[config.mk]
export PLATFORM = asap7
export DESIGN_NAME = mux_4x1_32bit
export DESIGN_NICKNAME = d
export VERILOG_FILES = /design/src/rtl/mux_4x1_32bit.sv
export SDC_FILE = /design/constraint.sdc
export NUM_CORES = 1
export LEC_CHECK = 0
export BUFFER_PORTS_ARGS = -buffer_cell BUFx2_ASAP7_75t_R
export CAP_MARGIN = 20
export CORE_MARGIN = 2.5
export CORE_UTILIZATION = 40
export CORNER = TC
export CTS_CLUSTER_SIZE = 10
export DETAILED_ROUTE_END_ITERATION = 12
export GPL_TIMING_DRIVEN = 0
export PLACE_DENSITY = 0.72
export SYNTH_ARGS = -nofsm -noshare
export SYNTH_HDL_FRONTEND = slang
export SYNTH_SLANG_ARGS = --single-unit
[constraint.sdc]
# times in ps, capacitances in fF
create_clock -name clk -period 250 [get_ports clk]
set_input_delay 25 -clock clk [delete_from_list [all_inputs] [get_ports clk]]
set_output_delay 25 -clock clk [all_outputs]
set_load 2 [all_outputs]
[src/rtl/mux_4x1_32bit.sv]
// ---------------------------------------------------------------------------
// mux_4x1_32bit
//   4-to-1 word multiplexer for the datapath (operand / result / writeback
//   select). Y is purely combinational. Y_q / s_q are a registered copy of
//   the selected word and its select, for pipelined consumers.
//
// Ports (declaration order is fixed for positional instantiation):
//   Y      out WIDTH  combinational selected word
//   s      in  2      select: 00->I0, 01->I1, 10->I2, 11->I3
//   I3..I0 in  WIDTH  data inputs
//   clk    in  1      rising edge captures Y/s into Y_q/s_q when en=1
//   rst_n  in  1      async active-low clear of Y_q/s_q only
//   en     in  1      capture enable
//   Y_q    out WIDTH  registered selected word
//   s_q    out 2      registered select
// ---------------------------------------------------------------------------
module mux_4x1_32bit #(
  parameter int WIDTH = 32
) (
  output logic [WIDTH-1:0] Y,
  input  logic [1:0]       s,
  input  logic [WIDTH-1:0] I3,
  input  logic [WIDTH-1:0] I2,
  input  logic [WIDTH-1:0] I1,
  input  logic [WIDTH-1:0] I0,
  input  logic             clk,
  input  logic             rst_n,
  input  logic             en,
  output logic [WIDTH-1:0] Y_q,
  output logic [1:0]       s_q
);

  // Combinational select. An X/Z select bit matches no item, so the default
  // drives zero rather than propagating an arbitrary input.
  always_comb begin
    Y = '0;
    case (s)
      2'b00:   Y = I0;
      2'b01:   Y = I1;
      2'b10:   Y = I2;
      2'b11:   Y = I3;
      default: Y = '0;
    endcase
  end

  // Registered copy. Reset release is expected to be synchronous to clk
  // already; no synchroniser here.
  always_ff @(posedge clk or negedge rst_n) begin
    if (!rst_n) begin
      Y_q <= '0;
      s_q <= 2'b00;
    end else if (en) begin
      Y_q <= Y;
      s_q <= s;
    end
  end

endmodule

# ---- Word level (Yosys, flattened, before mapping)
# Index checks and enable logic that the tools add are counted.
dict set report word_totals {
  register_bits 34
  input_bits 133
}
dict set report op_classes {
  reduce_logical 1
  n_eq_ne 3
  mux 1
}
# operator n
set op_table {}
lappend op_table {{$pmux 32 s4} 1}
lappend op_table {{$eq 2x2->1 const B} 2}
lappend op_table {{$eq 2x1->1 const B} 1}
lappend op_table {{$logic_not 2->1} 1}

# ---- Longest topological paths before layout
dict set report depth {
  depth_word 2
  mapped_depth 5
  ltp_nobuf 3
}

# ---- Least setup slack after synthesis
# OpenSTA, ideal clock, no wires.
dict set report synth_path {
  kind {in2reg}
  startpoint {input port en}
  endpoint {register Y_q[19]}
  stages 5
  n_path_buf 2
  t_required_ps 222.3
  t_arrival_ps 136.3
  setup_slack_ps 86.0
  path_cell_list {BUFx3 > INVx1 > BUFx2 > AND2x2 > AOI221x1}
}
# element line
set synth_rtl {}
lappend synth_rtl {{from (decl)} 28} ;# input logic en,
lappend synth_rtl {{to (signal assigned)} 50} ;# Y_q <= '0;
lappend synth_rtl {{to (signal assigned)} 53} ;# Y_q <= Y;
lappend synth_rtl {{to (decl)} 29} ;# output logic [WIDTH-1:0] Y_q,

# ---- Worst setup path after layout
dict set report layout_path {
  startpoint {input port s[0]}
  endpoint {output port Y[14]}
}
dict set report layout_via {
  elab_chain_len 2
  word_cells_on_any_way 5
  classes_between {eq/ne (3); mux (1); reduce/logical (1)}
}
# element line
set layout_lines {}
lappend layout_lines {{from (decl)} 21} ;# input logic [1:0] s,
lappend layout_lines {{$eq 2x2->1 (tied with other cells)} 37} ;# case (s)
lappend layout_lines {{$pmux 32 s4 *} 37}
lappend layout_lines {{to (decl)} 20} ;# output logic [WIDTH-1:0] Y,
# Mark *: on every way between the ends. The rest lies on a longest branch, timed or not.

==> results.toml <==
[critical_path]
startpoint = "s[0]"
cp_max_fo = 10
required_ps = 225
arrival_ps = 172
r2r_slack_ps = 128
r2r_start = "Y_q[17]$_DFFE_PN0P_"
endpoint_kind = "output pin"
path_class = "primary input to output pin"
setup.worst_path.start_class = "primary input"

[clock_network]
cts_hold_buf = 2
cts_max_level = 2
cts.sinks = 34
cts.path.max_buffers = 2
ctsResizeCount = 0
clock-root-buffer = "BUFx4"
cts_buffers = 5
cts_tree = "built"
clk_pin_slew_ps = 22
insertion_delay_ps = 56
cts_setup_buffers = 0

[timing]
fin_hold_ws_ps = 6.39
rsz0062_at_grt = "false"
fmax_ghz = 5.08
post-route-min-period_ps = 197
layout_setup_ws_ps = 53.0
worstMarginPinSlew_ps = 154
finalClockSkew_ps = 0
min_period_over_period_pct = 78.8
finalSetupViolCount = 0
finalMaxSlewViolations = 0
hold_viol = 0
fin_setup_tns_ps = 0
max_slew_margin_pct = 51.8

[drt]
wl_per_cell_um = 2.26
drtIter0Drc = 42
vias = 4315
first_pass_iters = 3
antenna_left = 0
detail_route.vias_per_cell = 6.08
postRouteWirelength_um = 1610
drc = 0

[synth]
synth_simple_gate_area_share_pct = 18.6
synth_compound_area_share_pct = 37.8
yosys_warnings = 1
synth.cell_area_um2 = 46.2
synthAdderAreaFrac_pct = 0
syn_avg_cell_area_um2 = 0.117
synthDistinctLibCells = 16
synth_top_area_share_pct = 27.9
synth-xor-area-share_pct = 0
ys_seq_elements = 34
yosys-top-cells-area = "DFFASRHQNx1 (28%), AOI221x1 (14%), NAND2x1 (12%), INVx1 (9.4%), AOI21x1 (8.3%)"
synth_comb_area_leader = "compound AO/OA/AOI/OAI gates"
synth_top_area_cell = "DFFASRHQNx1"
yosysSeqAreaShare_pct = 27.9
synthCells = 393

[floorplanning]
ioPinCount = 199
die_area_um2 = 248
die_y_um = 15.7
start_util_pct = 41.0
rows = 39
die_w_um = 15.7
core_area_um2 = 113

[placement]
hpwl_um = 1390
port_buffers = 196
routabilityCongestion = 0.535
dp_slack_ps = 54.4

[layout]
antenna_cells = 0
layout_common_cells = "BUFx2 (218), INVx1 (99), NAND2x1 (64)"
finish.utilization_pct = 58.0
syn_to_final_growth_pct = 41.4
drive_gt1_share_pct = 53.0
final_common_cell = "BUFx2"
fillCellCount = 670
nets = 764

[global_routing]
grt_usage_pct = 7.57
grt_start_max_net_pins = 35
grt_overflow = 0
grt_pass1_wl_um = 2350
first_global_vias = 4280

[power_and_ir_drop]
power_density_nw_per_um2 = 8430
leakage_nw = 44.6
vdd_drop_max_uv = 3650

[flow_run]
max_cap_viol_count = 0

[hold_path]
min-delay-path-class = "primary input to register"
hold_start = "en"

[outcome]
status = "complete, no violations"
## cells by family after synthesis
logic type / count (synthesis)
and+or+nand+nor: 98
DFF: 34
buffers and inverters: 130
other: 1
AOI/OAI and AO/OA: 130
## registers in the layout, indices dropped and copies added, names as in the netlist
signal and flops:
Y_q 32, s_q 2
## synthesized netlist by cell type
cell type / instances
BUFx6f: 1
AOI21x1: 33
AOI221x1: 32
OA21x2: 32
DFFASRHQNx1: 34
BUFx4f: 2
NAND2x1: 64
INVx1: 99
BUFx2: 19
OA211x2: 32
AND2x2: 34
AO21x1: 1
INVx2: 1
BUFx3: 6
BUFx12f: 2
TIEHIx1: 1
## per-stage QoR
stage                     power (mW)  std cells  instance area (um^2)
after floorplan                0.330        426                  47.6
after global placement         0.430        700                  64.2
after detailed placement       0.432        700                  64.2
after CTS                      0.556        710                  65.3
after global routing           0.573        710                  65.3
final                          0.551        710                  65.3
## critical path, stage by stage
cell	delay [ps]
BUFx2	23
BUFx2	34
OA211x2	48
AOI21x1	14
BUFx2	25
## path summary, 6_finish.rpt
| kind | depth (start not counted) | to |
|---|---|---|
| max reg2reg | 2 | Y_q[17]$_DFFE_PN0P_ |
| max | 5 | Y[14] |
| min reg2reg | 1 | s_q[0]$_DFFE_PN0P_ |
| max in group asynchronous | 2 | Y_q[3]$_DFFE_PN0P_ |
| min in group asynchronous | 2 | Y_q[21]$_DFFE_PN0P_ |
| min | 3 | Y_q[27]$_DFFE_PN0P_ |
## layout make-up
class                   count  area, um^2  share of cell area [%]
flip-flops and latches     34        12.9                    19.7
well taps                  78        2.27                    3.48
plain buffers              30        2.81                    4.31
multi-input cells         228        26.0                    39.9
repair buffers            198        14.4                    22.1
inverters                 100        4.39                    6.72
clock buffers               8       0.962                    1.47
tie cells                  34        1.49                    2.28
## power breakdown
group,switching [mW],total (mW),internal (mW)
logic,0.131,0.252,0.122
registers,0.0106,0.173,0.163
clock network,0.0551,0.125,0.0700
total,0.196,0.551,0.354
## layer usage
layer  track usage, %  vias to the layer above  part of all wire, %  wire length, um
M1                  -                     1715                    -                -
M2               13.0                     2181                   30              487
M3               14.4                      309                   44              700
M4               5.94                      110                   16              259
M5               4.11                        0                  9.8              157
M6                  0                        0                    0                0
M7                  0                        -                    0                0
Note: power is estimated with default switching activity, not from simulation.
